--- src/rtl/ob_pkg.sv ---
// Shared types for the order-book market scheduler: trade kinds, scheduler
// states, the decided-trade record and the round-robin step helper.
package ob_pkg;

   localparam int QTY_W = 16;

   typedef enum logic [1:0] {
      LB_MS = 2'd0,
      LS_MB = 2'd1,
      MK_MK = 2'd2
   } trade_kind_e;

   typedef enum logic [1:0] {
      SCHED_IDLE = 2'd0,
      SCHED_EVAL = 2'd1,
      SCHED_HOLD = 2'd2
   } sched_state_e;

   typedef struct packed {
      trade_kind_e      kind;
      logic [QTY_W-1:0] qty;
      logic [QTY_W-1:0] rem_qty;
      logic             rem_side;
   } cntrl_mk_sched_t;

   // Next kind in the 0 -> 1 -> 2 -> 0 rotation.
   function automatic logic [1:0] rr_step(input logic [1:0] k);
      return (k >= 2'd2) ? 2'd0 : k + 2'd1;
   endfunction

endpackage

--- src/rtl/ob_cntrl_mk_sched_if.sv ---
// Book-head / trade handshake bundle between the order book and the scheduler.
interface ob_cntrl_mk_sched_if #(
   parameter int QTY_W = ob_pkg::QTY_W
);
   logic             cfg_rr;
   logic             lm_bid_vld;
   logic [QTY_W-1:0] lm_bid_qty;
   logic             lm_ask_vld;
   logic [QTY_W-1:0] lm_ask_qty;
   logic             mk_buy_vld;
   logic [QTY_W-1:0] mk_buy_qty;
   logic             mk_sell_vld;
   logic [QTY_W-1:0] mk_sell_qty;
   logic             trade_qry;
   logic             trade_vld;
   logic             trade_none;
   logic [1:0]       trade_kind;
   logic [QTY_W-1:0] trade_qty;
   logic [QTY_W-1:0] trade_rem_qty;
   logic             trade_rem_side;
   logic             trade_rdy;

   modport master (
      output cfg_rr, lm_bid_vld, lm_bid_qty, lm_ask_vld, lm_ask_qty,
             mk_buy_vld, mk_buy_qty, mk_sell_vld, mk_sell_qty,
             trade_qry, trade_rdy,
      input  trade_vld, trade_none, trade_kind, trade_qty,
             trade_rem_qty, trade_rem_side
   );

   modport slave (
      input  cfg_rr, lm_bid_vld, lm_bid_qty, lm_ask_vld, lm_ask_qty,
             mk_buy_vld, mk_buy_qty, mk_sell_vld, mk_sell_qty,
             trade_qry, trade_rdy,
      output trade_vld, trade_none, trade_kind, trade_qty,
             trade_rem_qty, trade_rem_side
   );
endinterface

--- src/rtl/ob_cntrl_mk_sched_arb.sv ---
// Combinational 3-way trade-kind selector: strict priority with a starvation
// override for MK_MK, or round-robin starting at the pointer.
module ob_cntrl_mk_sched_arb (
   input  logic [2:0] i_elig,
   input  logic       i_rr,
   input  logic [1:0] i_ptr,
   input  logic       i_starve_hit,
   output logic       o_gnt_vld,
   output logic [1:0] o_gnt_kind
);
   import ob_pkg::*;

   logic [1:0] w_c1;
   logic [1:0] w_c2;

   assign w_c1 = rr_step(i_ptr);
   assign w_c2 = rr_step(w_c1);

   // Pick the winning kind; any eligible kind produces a grant.
   always_comb begin
      o_gnt_vld  = |i_elig;
      o_gnt_kind = LB_MS;
      if (i_rr) begin
         if (i_elig[i_ptr])      o_gnt_kind = i_ptr;
         else if (i_elig[w_c1])  o_gnt_kind = w_c1;
         else if (i_elig[w_c2])  o_gnt_kind = w_c2;
      end else if (i_starve_hit && i_elig[MK_MK]) begin
         o_gnt_kind = MK_MK;
      end else if (i_elig[LB_MS]) begin
         o_gnt_kind = LB_MS;
      end else if (i_elig[LS_MB]) begin
         o_gnt_kind = LS_MB;
      end else if (i_elig[MK_MK]) begin
         o_gnt_kind = MK_MK;
      end
   end

endmodule

--- src/rtl/ob_cntrl_mk_sched.sv ---
// Market-order scheduler: snapshots the book heads on a query, picks one
// trade kind and presents the fill/residual until the consumer takes it.
//
//   state | meaning
//   IDLE  | waiting for trade_qry; snapshot taken on query
//   EVAL  | arbitrate on snapshot, compute fill, update pointer/starvation
//   HOLD  | trade presented, held stable until trade_rdy
module ob_cntrl_mk_sched #(
   parameter int QTY_W      = ob_pkg::QTY_W,
   parameter int STARVE_MAX = 4
) (
   input  logic              clk,
   input  logic              rst,
   ob_cntrl_mk_sched_if.slave bus
);
   import ob_pkg::*;

   localparam logic [1:0] ST_IDLE = SCHED_IDLE;
   localparam logic [1:0] ST_EVAL = SCHED_EVAL;
   localparam logic [1:0] ST_HOLD = SCHED_HOLD;

   logic [1:0]       r_state;
   logic [1:0]       r_ptr;
   logic [7:0]       r_starve;
   logic [2:0]       r_elig;
   logic [QTY_W-1:0] r_bid, r_ask, r_buy, r_sell;
   logic             r_vld, r_none, r_side;
   logic [1:0]       r_kind;
   logic [QTY_W-1:0] r_qty, r_rem;

   logic [2:0]       w_elig_now;
   logic             w_starve_hit;
   logic             w_gnt_vld;
   logic [1:0]       w_gnt_kind;
   logic [QTY_W-1:0] w_buy, w_sell, w_qty, w_rem;
   logic [QTY_W:0]   w_diff;
   logic             w_side;

   // Bit index equals the trade kind code; a zero quantity disqualifies a pair.
   assign w_elig_now[LB_MS] = bus.lm_bid_vld & bus.mk_sell_vld &
                              (|bus.lm_bid_qty) & (|bus.mk_sell_qty);
   assign w_elig_now[LS_MB] = bus.lm_ask_vld & bus.mk_buy_vld &
                              (|bus.lm_ask_qty) & (|bus.mk_buy_qty);
   assign w_elig_now[MK_MK] = bus.mk_buy_vld & bus.mk_sell_vld &
                              (|bus.mk_buy_qty) & (|bus.mk_sell_qty);

   assign w_starve_hit = (r_starve >= 8'(STARVE_MAX));

   ob_cntrl_mk_sched_arb u_arb (
      .i_elig       (r_elig),
      .i_rr         (bus.cfg_rr),
      .i_ptr        (r_ptr),
      .i_starve_hit (w_starve_hit),
      .o_gnt_vld    (w_gnt_vld),
      .o_gnt_kind   (w_gnt_kind)
   );

   // Buy side is the limit bid only for LB_MS; sell side is the limit ask
   // only for LS_MB. w_diff is one bit wider so its MSB is the sign.
   assign w_buy  = (w_gnt_kind == LB_MS) ? r_bid : r_buy;
   assign w_sell = (w_gnt_kind == LS_MB) ? r_ask : r_sell;
   assign w_diff = {1'b0, w_buy} - {1'b0, w_sell};
   assign w_side = w_diff[QTY_W];
   assign w_qty  = w_side ? w_buy : w_sell;
   assign w_rem  = w_side ? (w_sell - w_buy) : w_diff[QTY_W-1:0];

   // Scheduler FSM, snapshot, arbitration state and registered trade outputs.
   always_ff @(posedge clk) begin
      if (!rst) begin
         r_state  <= ST_IDLE;
         r_ptr    <= 2'd0;
         r_starve <= 8'd0;
         r_elig   <= 3'd0;
         r_bid    <= '0;
         r_ask    <= '0;
         r_buy    <= '0;
         r_sell   <= '0;
         r_vld    <= 1'b0;
         r_none   <= 1'b0;
         r_kind   <= 2'd0;
         r_qty    <= '0;
         r_rem    <= '0;
         r_side   <= 1'b0;
      end else begin
         r_none <= 1'b0;
         case (r_state)
            ST_IDLE: begin
               if (bus.trade_qry) begin
                  r_elig  <= w_elig_now;
                  r_bid   <= bus.lm_bid_qty;
                  r_ask   <= bus.lm_ask_qty;
                  r_buy   <= bus.mk_buy_qty;
                  r_sell  <= bus.mk_sell_qty;
                  r_state <= ST_EVAL;
               end
            end
            ST_EVAL: begin
               if (w_gnt_vld) begin
                  r_vld   <= 1'b1;
                  r_kind  <= w_gnt_kind;
                  r_qty   <= w_qty;
                  r_rem   <= w_rem;
                  r_side  <= w_side;
                  r_state <= ST_HOLD;
                  if (bus.cfg_rr) r_ptr <= rr_step(w_gnt_kind);
               end else begin
                  r_none  <= 1'b1;
                  r_state <= ST_IDLE;
               end
               if (bus.cfg_rr || !r_elig[MK_MK])  r_starve <= 8'd0;
               else if (w_gnt_kind == MK_MK)      r_starve <= 8'd0;
               else if (r_starve != 8'hFF)        r_starve <= r_starve + 8'd1;
            end
            ST_HOLD: begin
               if (bus.trade_rdy) begin
                  r_vld   <= 1'b0;
                  r_state <= ST_IDLE;
               end
            end
            default: r_state <= ST_IDLE;
         endcase
      end
   end

   assign bus.trade_vld      = r_vld;
   assign bus.trade_none     = r_none;
   assign bus.trade_kind     = r_kind;
   assign bus.trade_qty      = r_qty;
   assign bus.trade_rem_qty  = r_rem;
   assign bus.trade_rem_side = r_side;

endmodule

--- src/flat_wrapper.sv ---
// flat-port wrapper written by rule: the top's interface ports become plain ports
module ob_cntrl_mk_sched_flat import ob_pkg::*;
#(
   parameter int QTY_W      = ob_pkg::QTY_W,
   parameter int STARVE_MAX = 4
)
  (clk, rst, bus_cfg_rr, bus_lm_bid_vld, bus_lm_bid_qty, bus_lm_ask_vld, bus_lm_ask_qty, bus_mk_buy_vld, bus_mk_buy_qty, bus_mk_sell_vld, bus_mk_sell_qty, bus_trade_qry, bus_trade_rdy, bus_trade_vld, bus_trade_none, bus_trade_kind, bus_trade_qty, bus_trade_rem_qty, bus_trade_rem_side);
  ob_cntrl_mk_sched_if #(.QTY_W(QTY_W)) bus_i ();
  input  logic clk;
  input  logic rst;
  input wire logic [$bits(bus_i.cfg_rr)-1:0] bus_cfg_rr;
  input wire logic [$bits(bus_i.lm_bid_vld)-1:0] bus_lm_bid_vld;
  input wire logic [$bits(bus_i.lm_bid_qty)-1:0] bus_lm_bid_qty;
  input wire logic [$bits(bus_i.lm_ask_vld)-1:0] bus_lm_ask_vld;
  input wire logic [$bits(bus_i.lm_ask_qty)-1:0] bus_lm_ask_qty;
  input wire logic [$bits(bus_i.mk_buy_vld)-1:0] bus_mk_buy_vld;
  input wire logic [$bits(bus_i.mk_buy_qty)-1:0] bus_mk_buy_qty;
  input wire logic [$bits(bus_i.mk_sell_vld)-1:0] bus_mk_sell_vld;
  input wire logic [$bits(bus_i.mk_sell_qty)-1:0] bus_mk_sell_qty;
  input wire logic [$bits(bus_i.trade_qry)-1:0] bus_trade_qry;
  input wire logic [$bits(bus_i.trade_rdy)-1:0] bus_trade_rdy;
  output wire logic [$bits(bus_i.trade_vld)-1:0] bus_trade_vld;
  output wire logic [$bits(bus_i.trade_none)-1:0] bus_trade_none;
  output wire logic [$bits(bus_i.trade_kind)-1:0] bus_trade_kind;
  output wire logic [$bits(bus_i.trade_qty)-1:0] bus_trade_qty;
  output wire logic [$bits(bus_i.trade_rem_qty)-1:0] bus_trade_rem_qty;
  output wire logic [$bits(bus_i.trade_rem_side)-1:0] bus_trade_rem_side;
  assign bus_i.cfg_rr = bus_cfg_rr;
  assign bus_i.lm_bid_vld = bus_lm_bid_vld;
  assign bus_i.lm_bid_qty = bus_lm_bid_qty;
  assign bus_i.lm_ask_vld = bus_lm_ask_vld;
  assign bus_i.lm_ask_qty = bus_lm_ask_qty;
  assign bus_i.mk_buy_vld = bus_mk_buy_vld;
  assign bus_i.mk_buy_qty = bus_mk_buy_qty;
  assign bus_i.mk_sell_vld = bus_mk_sell_vld;
  assign bus_i.mk_sell_qty = bus_mk_sell_qty;
  assign bus_i.trade_qry = bus_trade_qry;
  assign bus_i.trade_rdy = bus_trade_rdy;
  assign bus_trade_vld = bus_i.trade_vld;
  assign bus_trade_none = bus_i.trade_none;
  assign bus_trade_kind = bus_i.trade_kind;
  assign bus_trade_qty = bus_i.trade_qty;
  assign bus_trade_rem_qty = bus_i.trade_rem_qty;
  assign bus_trade_rem_side = bus_i.trade_rem_side;
  ob_cntrl_mk_sched #(.QTY_W(QTY_W), .STARVE_MAX(STARVE_MAX)) u_core (.clk(clk), .rst(rst), .bus(bus_i));
endmodule
--- config.mk ---
export PLATFORM = ihp-sg13g2
export DESIGN_NAME = ob_cntrl_mk_sched_flat
export DESIGN_NICKNAME = d
export VERILOG_FILES = /design/src/rtl/ob_pkg.sv /design/src/rtl/ob_cntrl_mk_sched_if.sv /design/src/rtl/ob_cntrl_mk_sched_arb.sv /design/src/rtl/ob_cntrl_mk_sched.sv /design/src/flat_wrapper.sv
export SDC_FILE = /design/constraint.sdc
export NUM_CORES = 1
export LEC_CHECK = 0
export BUFFER_PORTS_ARGS = -buffer_cell sg13g2_buf_2
export CAP_MARGIN = 20
export CORE_UTILIZATION = 40
export CTS_CLUSTER_SIZE = 6
export DETAILED_ROUTE_END_ITERATION = 12
export PLACE_DENSITY = 0.63
export SLEW_MARGIN = 40
export SYNTH_ARGS = -nofsm -noshare
export SYNTH_HDL_FRONTEND = slang
export SYNTH_SLANG_ARGS = --single-unit
--- constraint.sdc ---
create_clock -name clk -period 4.3 [get_ports clk]
set_input_delay 0.86 -clock clk [delete_from_list [all_inputs] [get_ports clk]]
set_output_delay 0.86 -clock clk [all_outputs]
set_load 0.02 [all_outputs]
# ---- Yosys cells after proc, flatten, opt, wreduce, memory -nomap -nowiden
# Index checks and enable logic that the tools add are counted.
dict set report totals {
  register_bits 116
  out_inout_bits 37
  wordCells 95
}
dict set report classes {
  n_addsub 6
  n_lt_le_gt_ge 7
  eq_ne 8
  n_mux 32
  n_bitwise 9
  n_reduce_logical 19
}
# operator n
set ops {}
lappend ops {{two-way mux 16 bit} 4}
lappend ops {{OR reduction 16 bit} 4}
lappend ops {{two-way mux 2 bit} 14}
lappend ops {{two-way mux 8 bit} 3}
lappend ops {{subtractor 16 x 16 -> 17 bit} 1}
lappend ops {{subtractor 16 bit} 1}
lappend ops {{AND reduction 2 bit} 5}
lappend ops {{bitwise AND 1 bit} 9}
lappend ops {{< comparator 2 x 3 -> 1 bit (second input constant)} 3}
lappend ops {{adder 8 x 1 -> 8 bit (second input constant)} 1}
lappend ops {{>= comparator 8 x 3 -> 1 bit (second input constant)} 1}
lappend ops {{inequality test 8 bit (second input constant)} 1}
lappend ops {{adder 2 x 1 -> 2 bit (second input constant)} 3}
lappend ops {{binary-select mux 1 bit (select 2 bit)} 3}
lappend ops {{>= comparator 2 bit (second input constant)} 3}
lappend ops {{two-way mux 1 bit} 6}
lappend ops {{inequality test 2 bit (second input constant)} 3}
lappend ops {{one-hot mux 2 bit (3 select lines)} 1}
lappend ops {{AND reduction 3 bit} 2}
lappend ops {{equality test 2 x 1 -> 1 bit (second input constant)} 2}
lappend ops {{equality test 2 bit (second input constant)} 2}
lappend ops {{zero test 2 bit} 2}
lappend ops {{nonzero test 3 bit} 1}
lappend ops {{OR reduction 3 bit} 1}
lappend ops {{other kinds (5)} 5}

# ---- Longest topological paths before layout
# Gate-level depths: netlist of the first run.
dict set report depth {
  word_depth 14
  ltp_mapped 21
  mapped_depth_nobuf 13
}

# ---- By module
# From an unflattened synthesis of the first run, not the netlist that was laid out.
dict set report hier_totals {
  cells_unflattened 1036
  area_unflattened_um2 14872.3
}
# module instances cells_each area_per_inst_um2 seq_area_each_um2
set by_module_without_submodules {}
lappend by_module_without_submodules {ob_cntrl_mk_sched 1 1020 14728.9 5682.7}
lappend by_module_without_submodules {ob_cntrl_mk_sched_arb 1 16 143.3 0.0}

# ---- Worst setup path after synthesis of the first run
# No wires, ideal clock.
dict set report synth_timing {
  path_kind {input port to flip-flop}
  from {input bus_cfg_rr}
  to {register u_core.r_rem[4] (netlist: u_core.bus.trade_rem_qty[4])}
  setup_ns 0.129
  t_arrival_ns 2.945
  t_required_ns 4.171
  slack_ns 1.227
  stages 20
  cell_sequence {buf_8 -> nor2b_2 -> a21o_2 -> buf_8 -> nor2_2 -> buf_8 -> mux2_2 -> and3_1 -> buf_1 -> or3_1 -> a221oi_1 -> a21oi_2 -> a21o_2 -> buf_8 -> nand2_2 -> buf_8 -> buf_16 -> mux2_1 -> xnor2_1 -> o21ai_1}
}
dict set report synth_between {
  elab_chain_cells 5
  elab_cells_between_ends 8
}
# element line
set synth_rtl {}
lappend synth_rtl {{start, declared} flat_wrapper.sv:11} ;# input wire logic [$bits(bus_i.cfg_rr)-1:0] bus_cfg_rr;
lappend synth_rtl {{two-way mux 2 bit *} ob_cntrl_mk_sched_arb.sv:23} ;# if (i_rr) begin
lappend synth_rtl {{equality test 2 x 1 -> 1 bit or zero test 2 bit (tied branches)} {ob_cntrl_mk_sched.sv:61, ob_cntrl_mk_sched.sv:60}}
lappend synth_rtl {{two-way mux 16 bit, on equally long branches} {ob_cntrl_mk_sched.sv:61, ob_cntrl_mk_sched.sv:60}}
lappend synth_rtl {{subtractor 16 x 16 -> 17 bit or subtractor 16 bit (tied branches)} {ob_cntrl_mk_sched.sv:62, ob_cntrl_mk_sched.sv:65}}
lappend synth_rtl {{two-way mux 16 bit *} ob_cntrl_mk_sched.sv:65} ;# assign w_rem = w_side ? (w_sell - w_buy) : w_diff[QTY_W-1:0];
lappend synth_rtl {{end signal, assigned} ob_cntrl_mk_sched.sv:102} ;# r_rem <= w_rem;
lappend synth_rtl {{end, declared} ob_cntrl_mk_sched.sv:29} ;# logic [QTY_W-1:0] r_qty, r_rem;
# Mark *: on every way between the ends. The rest lies on a longest branch, timed or not.
# A chain may end at the register's enable or synchronous reset.

# ---- Final worst setup path of the first run
dict set report layout_timing {
  from {input bus_cfg_rr}
  to {register u_core.r_qty[4] (netlist: u_core.bus.trade_qty[4])}
}
dict set report layout_between {
  elab_chain_cells 5
  elab_cells_between_ends 7
}
# element line
set layout_rtl {}
lappend layout_rtl {{two-way mux 2 bit *} ob_cntrl_mk_sched_arb.sv:23}
lappend layout_rtl {{equality test 2 x 1 -> 1 bit or zero test 2 bit (tied branches)} {ob_cntrl_mk_sched.sv:61, ob_cntrl_mk_sched.sv:60}}
lappend layout_rtl {{two-way mux 16 bit, on equally long branches} {ob_cntrl_mk_sched.sv:61, ob_cntrl_mk_sched.sv:60}}
lappend layout_rtl {{subtractor 16 x 16 -> 17 bit} ob_cntrl_mk_sched.sv:62} ;# assign w_diff = {1'b0, w_buy} - {1'b0, w_sell};
lappend layout_rtl {{two-way mux 16 bit *} ob_cntrl_mk_sched.sv:64} ;# assign w_qty = w_side ? w_buy : w_sell;
lappend layout_rtl {{end signal, assigned} ob_cntrl_mk_sched.sv:101} ;# r_qty <= w_qty;
lappend layout_rtl {{end, declared} ob_cntrl_mk_sched.sv:29}
# Marked as above.

==> results.yml, run 1 <==
status:
  status: "finished, violations left"
  violations: "fanout limit"
critical_path:
  cp.arrival_ns: 3.71
  crit_top_cell: "buf_1"
  critPathRequiredTime_ns: 4.48
  criticalPathCategory: "in -> reg"
  endpoint_kind: "flip-flop"
  crit_buf_inv: 5
  critPathTopFamily: "simple AND/OR/NAND/NOR gates"
  crit_path_max_fanout: 8
  crit_chain: "buf_2 > or2_1 > o21ai_1 > or2_1 > buf_1 > buf_1 > nand3_1 > and3_1 > a21o_1 > nand3b_1 > a21o_1 > a21o_2 > nand2_2 > buf_1 > buf_1 > mux2_1 > nand2_1 > a21oi_1"
  cp_slowest_stage_delay_ns: 0.26
  cpMaxStageDelayCell: "o21ai_1"
  startpoint_type: "input port"
floorplan:
  taps: 0
  die_h_um: 221
  initial_core_util_pct: 41.1
  core-area_um2: 33600
  die_x_um: 221
  die_area_um2: 48700
  rows: 48
  io_pins: 110
route:
  wirelength_um: 33000
  drt_iter0_markers: 428
  routedWlPerCell_um: 27.5
  num_vias: 7388
  dr.pass1.iters: 4
  drtAntennaViolNets: 0
  drc: 0
  viasPerCell: 6.16
clock_network:
  postCtsSetupBuffers: 0
  cts.sinks: 111
  hold_buffers: 0
  cts.path.max_buffers: 2
  clockRootBuffer: "buf_8"
  cts_tree: "done"
  clock_latency_ns: 0.31
  clk_pin_slew_worst_paths_ns: 0.03
  cts-htree-levels: 4
  numCtsBuffers: 17
  cts_resized: 0
synthesis:
  ys_ff_latch: 111
  ys_types: 38
  synth_area_um2: 13800
  yosysSeqAreaShare_pct: 39.4
  netlist_instances: 972
  yosysWarnings: 1
  syn_avg_cell_area_um2: 14.2
place:
  dp.cells: 1181
  hpwl_um: 27700
  gp_congestion: 0.552
  portBuffers: 109
  place_ws_ns: 0.546
sta:
  final_hold_viol_count: 0
  layout_setup_ws_ns: 0.773
  period_minus_slack_ns: 3.53
  setup_violations: 0
  worstMarginPinSlew_ns: 0.635
  finalMaxSlewViolations: 0
  slew_headroom_pct: 74.7
  fmax_ghz: 0.283
  skew_ns: 0.0177
  post-route-period-util_pct: 82.0
  rsz0062_at_grt: "false"
  drv_fanout: 1
  tns_ns: 0
pwr:
  switching_share_pct: 21.8
  p_comb_share_pct: 18.4
  leakagePower_nw: 1160
  p_int_mw: 2.24
  p_seq_share_pct: 51.8
  switchingPower_mw: 0.623
  power_density_nw_per_um2: 179
  p_total_mw: 2.86
  peakVddDrop_uv: 5110
  pwr-share-clk_pct: 29.8
min_path:
  holdCritPathClass: "reg -> reg"
global_routing:
  grt_pass1_wl_um: 50700
  grt_usage_pct: 9.07
  antenna_found_initial: 0
  grt_max_degree: 17
  grt_pass1_vias: 7626
  grt_overflow_total: 0
layout:
  nNetsFinal: 1273
  instances_no_fill: 1199
  area_growth_pct: 15.6
  drive_gt1_share_pct: 12.1
  final_cell_mix: "a21oi_1, nand2_1, dfrbpq_1, tiehi, buf_2"
  diodes: 0
  layout_commonest_cell: "a21oi_1"
run:
  maxCapViolations: 0
## cell usage after synthesis, drive strengths merged
cell type | instances | share of area [%]
a21o | 20 | 1.9
a21oi | 145 | 9.8
a221oi | 15 | 1.6
a22oi | 13 | 1.0
and2 | 16 | 1.1
and3 | 19 | 1.7
and4 | 3 | 0.32
buf | 82 | 6.6
dfrbpq | 111 | 39
inv | 26 | 1.0
mux2 | 34 | 4.5
nand2 | 136 | 7.2
nand2b | 84 | 5.5
nand3 | 53 | 3.5
nand3b | 4 | 0.37
nand4 | 16 | 1.3
nor2 | 45 | 2.4
nor2b | 18 | 1.2
nor3 | 27 | 1.8
nor4 | 19 | 1.5
o21ai | 61 | 4.0
or2 | 9 | 0.59
or3 | 2 | 0.18
or4 | 2 | 0.21
tiehi | 1 | 0.053
xnor2 | 9 | 0.95
xor2 | 2 | 0.21
## cells by family (layout without fill, tap and decap cells)
family | count (synthesis) | in the layout | share of synthesized area [%]
AOI/OAI and AO/OA | 254 | 254 | 18.3
xor gates and xnor gates | 11 | 11 | 1.16
buffers and inverters | 108 | 225 | 7.66
DFF | 111 | 111 | 39.4
muxes | 34 | 34 | 4.48
other | 1 | 111 | 0.0526
and+or+nand+nor | 453 | 453 | 28.9
## path summary, 6_finish.rpt
path	to	slack, ns	cells past startpoint	start
setup reg to reg	u_core.bus.trade_qty[4]	1.10	17	u_core.r_elig[0]
hold reg to reg	u_core.bus.trade_qty[6]	0.29	2	u_core.bus.trade_qty[6]
setup / recovery	u_core.bus.trade_qty[4]	0.77	18	bus_cfg_rr
hold / removal	u_core.bus.trade_qty[6]	0.29	2	u_core.bus.trade_qty[6]
## area by class of cell
cell class | instances | area, um2
fillers | 2091 | 17700
multi-input cells | 752 | 7300
flip-flops and latches | 111 | 5440
repair buffers | 181 | 1510
tie cells | 111 | 806
clock buffers | 17 | 749
inverters | 26 | 142
clock inverters | 1 | 5.44
## power groups by stage
stage	clock [mW]	combinational (mW)	sequential (mW)
after floorplan	0	0.424	1.49
after global placement	0	0.518	1.49
after global routing	0.905	0.578	1.48
final	0.852	0.528	1.48
after detailed placement	0	0.518	1.49
after CTS	0.871	0.520	1.48
## metal layers
| layer | up-vias | GRT usage (%) | wire length (um) |
|---|---|---|---|
| Metal1 | 3807 | - | - |
| Metal2 | 3363 | 20.1 | 15200 |
| Metal3 | 212 | 16.1 | 16200 |
| Metal4 | 6 | 0.460 | 1540 |
| Metal5 | - | 0 | 8 |
## sequential cells by signal, indices dropped and copies added, names as in the netlist
register / count
u_core.bus.trade_rem_side: 1
u_core.bus.trade_none: 1
u_core.bus.trade_kind: 2
u_core.r_state: 2
u_core.bus.trade_vld: 1
u_core.bus.trade_rem_qty: 16
u_core.bus.trade_qty: 16
u_core.r_starve: 3
u_core.r_ask: 16
u_core.r_sell: 16
u_core.r_bid: 16
u_core.r_ptr: 2
u_core.r_elig: 3
u_core.r_buy: 16
## through the flow
stage               util [%]  hold WS (ns)  instance area [um2]
global placement        45.2         0.285                15200
finish                  47.5         0.293                16000
detailed placement      45.2         0.284                15200
CTS                     47.5         0.294                16000
global route            47.5         0.313                16000
floorplan                  -         0.282                14600
## worst register-to-register path, delay by kind of cell (launching register included)
family                 cells  stage delay, ns
buffers and inverters      4            0.74
and+or+nand+nor            7            1.00
muxes                      1            0.19
AOI/OAI and AO/OA          5            0.89
DFF                        1            0.25
Power figures use the tool's default switching activity.
==> run 2: changes to the inputs <==
--- a/config.mk
+++ b/config.mk
@@ -10,7 +10,7 @@
 export CORE_UTILIZATION = 40
 export CTS_CLUSTER_SIZE = 6
 export DETAILED_ROUTE_END_ITERATION = 12
-export PLACE_DENSITY = 0.63
+export PLACE_DENSITY = 0.65
 export SLEW_MARGIN = 40
 export SYNTH_ARGS = -nofsm -noshare
 export SYNTH_HDL_FRONTEND = slang
==> constraint.sdc (replaced) <==
create_clock -name clk -period 3 [get_ports clk]
set_input_delay 0.6 -clock clk [delete_from_list [all_inputs] [get_ports clk]]
set_output_delay 0.6 -clock clk [all_outputs]
set_load 0.02 [all_outputs]
==> run 2 against run 1 <==
The run still ends with fanout limit unresolved. First-iteration DRC count fell by 2.6%. Core utilization rose by 1.4 points. Worst hold slack got worse by 0.00081 ns. Critical path depth fell by 1. Final area rose by 3.0%. Combinational power rose by 52%. Global-route usage rose by 0.26 points. Clock skew fell by 0.014 ns. Clock power rose by 44%. Register-to-register slack got worse by 0.79 ns. Critical endpoint is now u_core.bus.trade_rem_qty[15]. Largest cell class unchanged.
==> results.yml, run 2 (synthesis results as in run 1) <==
status:
  status: "finished, violations left"
  violations: "fanout limit"
critical_path:
  crit-reg2reg-launch: "u_core.r_elig[0]"
  crit_path_max_fanout: 8
  cp_slowest_stage_delay_ns: 0.29
  cpMaxStageDelayCell: "a221oi_1"
  crit_chain: "buf_2 > or2_1 > o21ai_1 > or2_1 > buf_2 > buf_1 > nand3_1 > and3_1 > nor2_1 > buf_1 > nand4_1 > a221oi_1 > o21ai_1 > nand2_1 > a21oi_1 > or4_1 > a21oi_1"
  critPathRequiredTime_ns: 3.18
  startpoint_type: "input port"
  rr_endpoint: "u_core.bus.trade_rem_qty[15]"
  endpoint_kind: "flip-flop"
  cp.arrival_ns: 2.97
  reg2reg_depth: 16
  critPathTopFamily: "simple AND/OR/NAND/NOR gates"
  crit_buf_inv: 4
  reg2reg_slack_ns: 0.31
  criticalPathCategory: "in -> reg"
layout:
  diodes: 0
  nFillCells: 2071
  drive_gt1_share_pct: 12.8
  regArea_um2: 5440
  area_growth_pct: 19.0
  final_core_util_pct: 48.9
  multi_input_comb_area_um2: 7300
  final_cell_mix: "a21oi_1, nand2_1, buf_2"
  layout_commonest_cell: "a21oi_1"
  nNetsFinal: 1329
pwr:
  p_total_mw: 4.16
  power_density_nw_per_um2: 253
  peakVddDrop_uv: 4150
  leakagePower_nw: 1140
clock_network:
  cts-htree-levels: 4
  postCtsSetupBuffers: 0
  cts.sinks: 111
  hold_buffers: 0
  clk_pin_slew_worst_paths_ns: 0.03
  numCtsBuffers: 17
  cts.path.max_buffers: 2
  clockRootBuffer: "buf_8"
  clock_latency_ns: 0.31
  cts_tree: "done"
  cts_resized: 0
sta:
  drv_fanout: 1
  period_minus_slack_ns: 2.79
  slew_headroom_pct: 72.2
  post-route-period-util_pct: 93.0
  setup_violations: 0
  worstMarginPinSlew_ns: 0.696
  skew_ns: 0.00318
  final_hold_viol_count: 0
  finalMaxSlewViolations: 0
  fmax_ghz: 0.359
  fin_hold_ws_ns: 0.292
  layout_setup_ws_ns: 0.211
  tns_ns: 0
  rsz0062_at_grt: "false"
place:
  gp_congestion: 0.563
  hpwl_um: 28500
  place_ws_ns: -0.0637
  portBuffers: 109
global_routing:
  grt_overflow_total: 0
  antenna_found_initial: 0
  grt_pass1_vias: 7917
  grt_max_degree: 17
  grt_pass1_wl_um: 51700
  grt_usage_pct: 9.32
floorplan:
  initial_core_util_pct: 41.1
  die_h_um: 221
  die_x_um: 221
  core-area_um2: 33600
  rows: 48
  io_pins: 110
  taps: 0
  die_area_um2: 48700
route:
  dr.pass1.iters: 5
  wl_metal2_um: 15700
  wl_metal3_um: 16800
  viasPerCell: 6.07
  num_vias: 7614
  drc: 0
  metal4_wirelength_um: 1440
  drt_iter0_markers: 417
  wirelength_um: 33900
  routedWlPerCell_um: 27.0
  drtAntennaViolNets: 0
run:
  maxCapViolations: 0
min_path:
  hold_depth: 2
  holdCritPathClass: "reg -> reg"
  min_to: "u_core.bus.trade_qty[6]"
  hp-start: "u_core.bus.trade_qty[6]"
==> run 2: changes by cell type in the layout (fill, tap and decap cells not counted) <==
cell   change
buf_4      +2
buf_1     +40
buf_8      +2
buf_2     +12
==> run 2: stage by stage <==
stage	area (um2)	instances
after CTS	16400	1255
after global placement	15700	1237
after global routing	16400	1255
after detailed placement	15700	1237
final	16400	1255
after floorplan	14600	1082
==> run 2: area by class of cell <==
cell class | instances | area share [%]
Clock buffer | 17 | 4.56
Timing Repair Buffer | 237 | 12.1
Clock inverter | 1 | 0.0331
Inverter | 26 | 0.861
Tie cell | 111 | 4.90
Sequential cell | 111 | 33.1
Multi-Input combinational cell | 752 | 44.4
==> run 2: worst register-to-register path, stage by stage, from the launching register on <==
cell      delay, ns
dfrbpq_1       0.25
nand2b_1       0.08
a221oi_1       0.24
or2_1          0.18
buf_2          0.14
buf_1          0.11
nand3_1        0.18
and3_1         0.16
nor2_1         0.09
buf_1          0.11
nand4_1        0.17
a221oi_1       0.29
o21ai_1        0.16
nand2_1        0.09
a21oi_1        0.07
or4_1          0.17
a21oi_1        0.07
==> run 2: how the worst max path moves through the flow <==
stage / from / to / slack, ns / cells past startpoint
detailed placement: bus_cfg_rr / u_core.bus.trade_rem_qty[15] / -0.06 / 17
global placement: bus_cfg_rr / u_core.bus.trade_rem_qty[15] / -0.06 / 17
finish: bus_cfg_rr / u_core.bus.trade_rem_qty[15] / 0.21 / 17
global route: bus_cfg_rr / u_core.bus.trade_rem_qty[15] / 0.03 / 17
CTS: bus_cfg_rr / u_core.bus.trade_rem_qty[15] / 0.26 / 17
floorplan: bus_cfg_rr / u_core.bus.trade_rem_qty[4] / 0.19 / 20
==> run 2: routing by layer <==
metal / global-route usage [%] / share of wire, %
Metal2: 20.8 / 46
Metal3: 16.6 / 49
Metal4: 0.271 / 4.2
Metal5: 0 / 0
==> run 2: power breakdown <==
part           internal [mW]  switching [mW]  total, mW
combinational          0.353           0.450      0.804
sequential              2.08          0.0380       2.12
clock                  0.801           0.429       1.23
total                   3.24           0.917       4.16
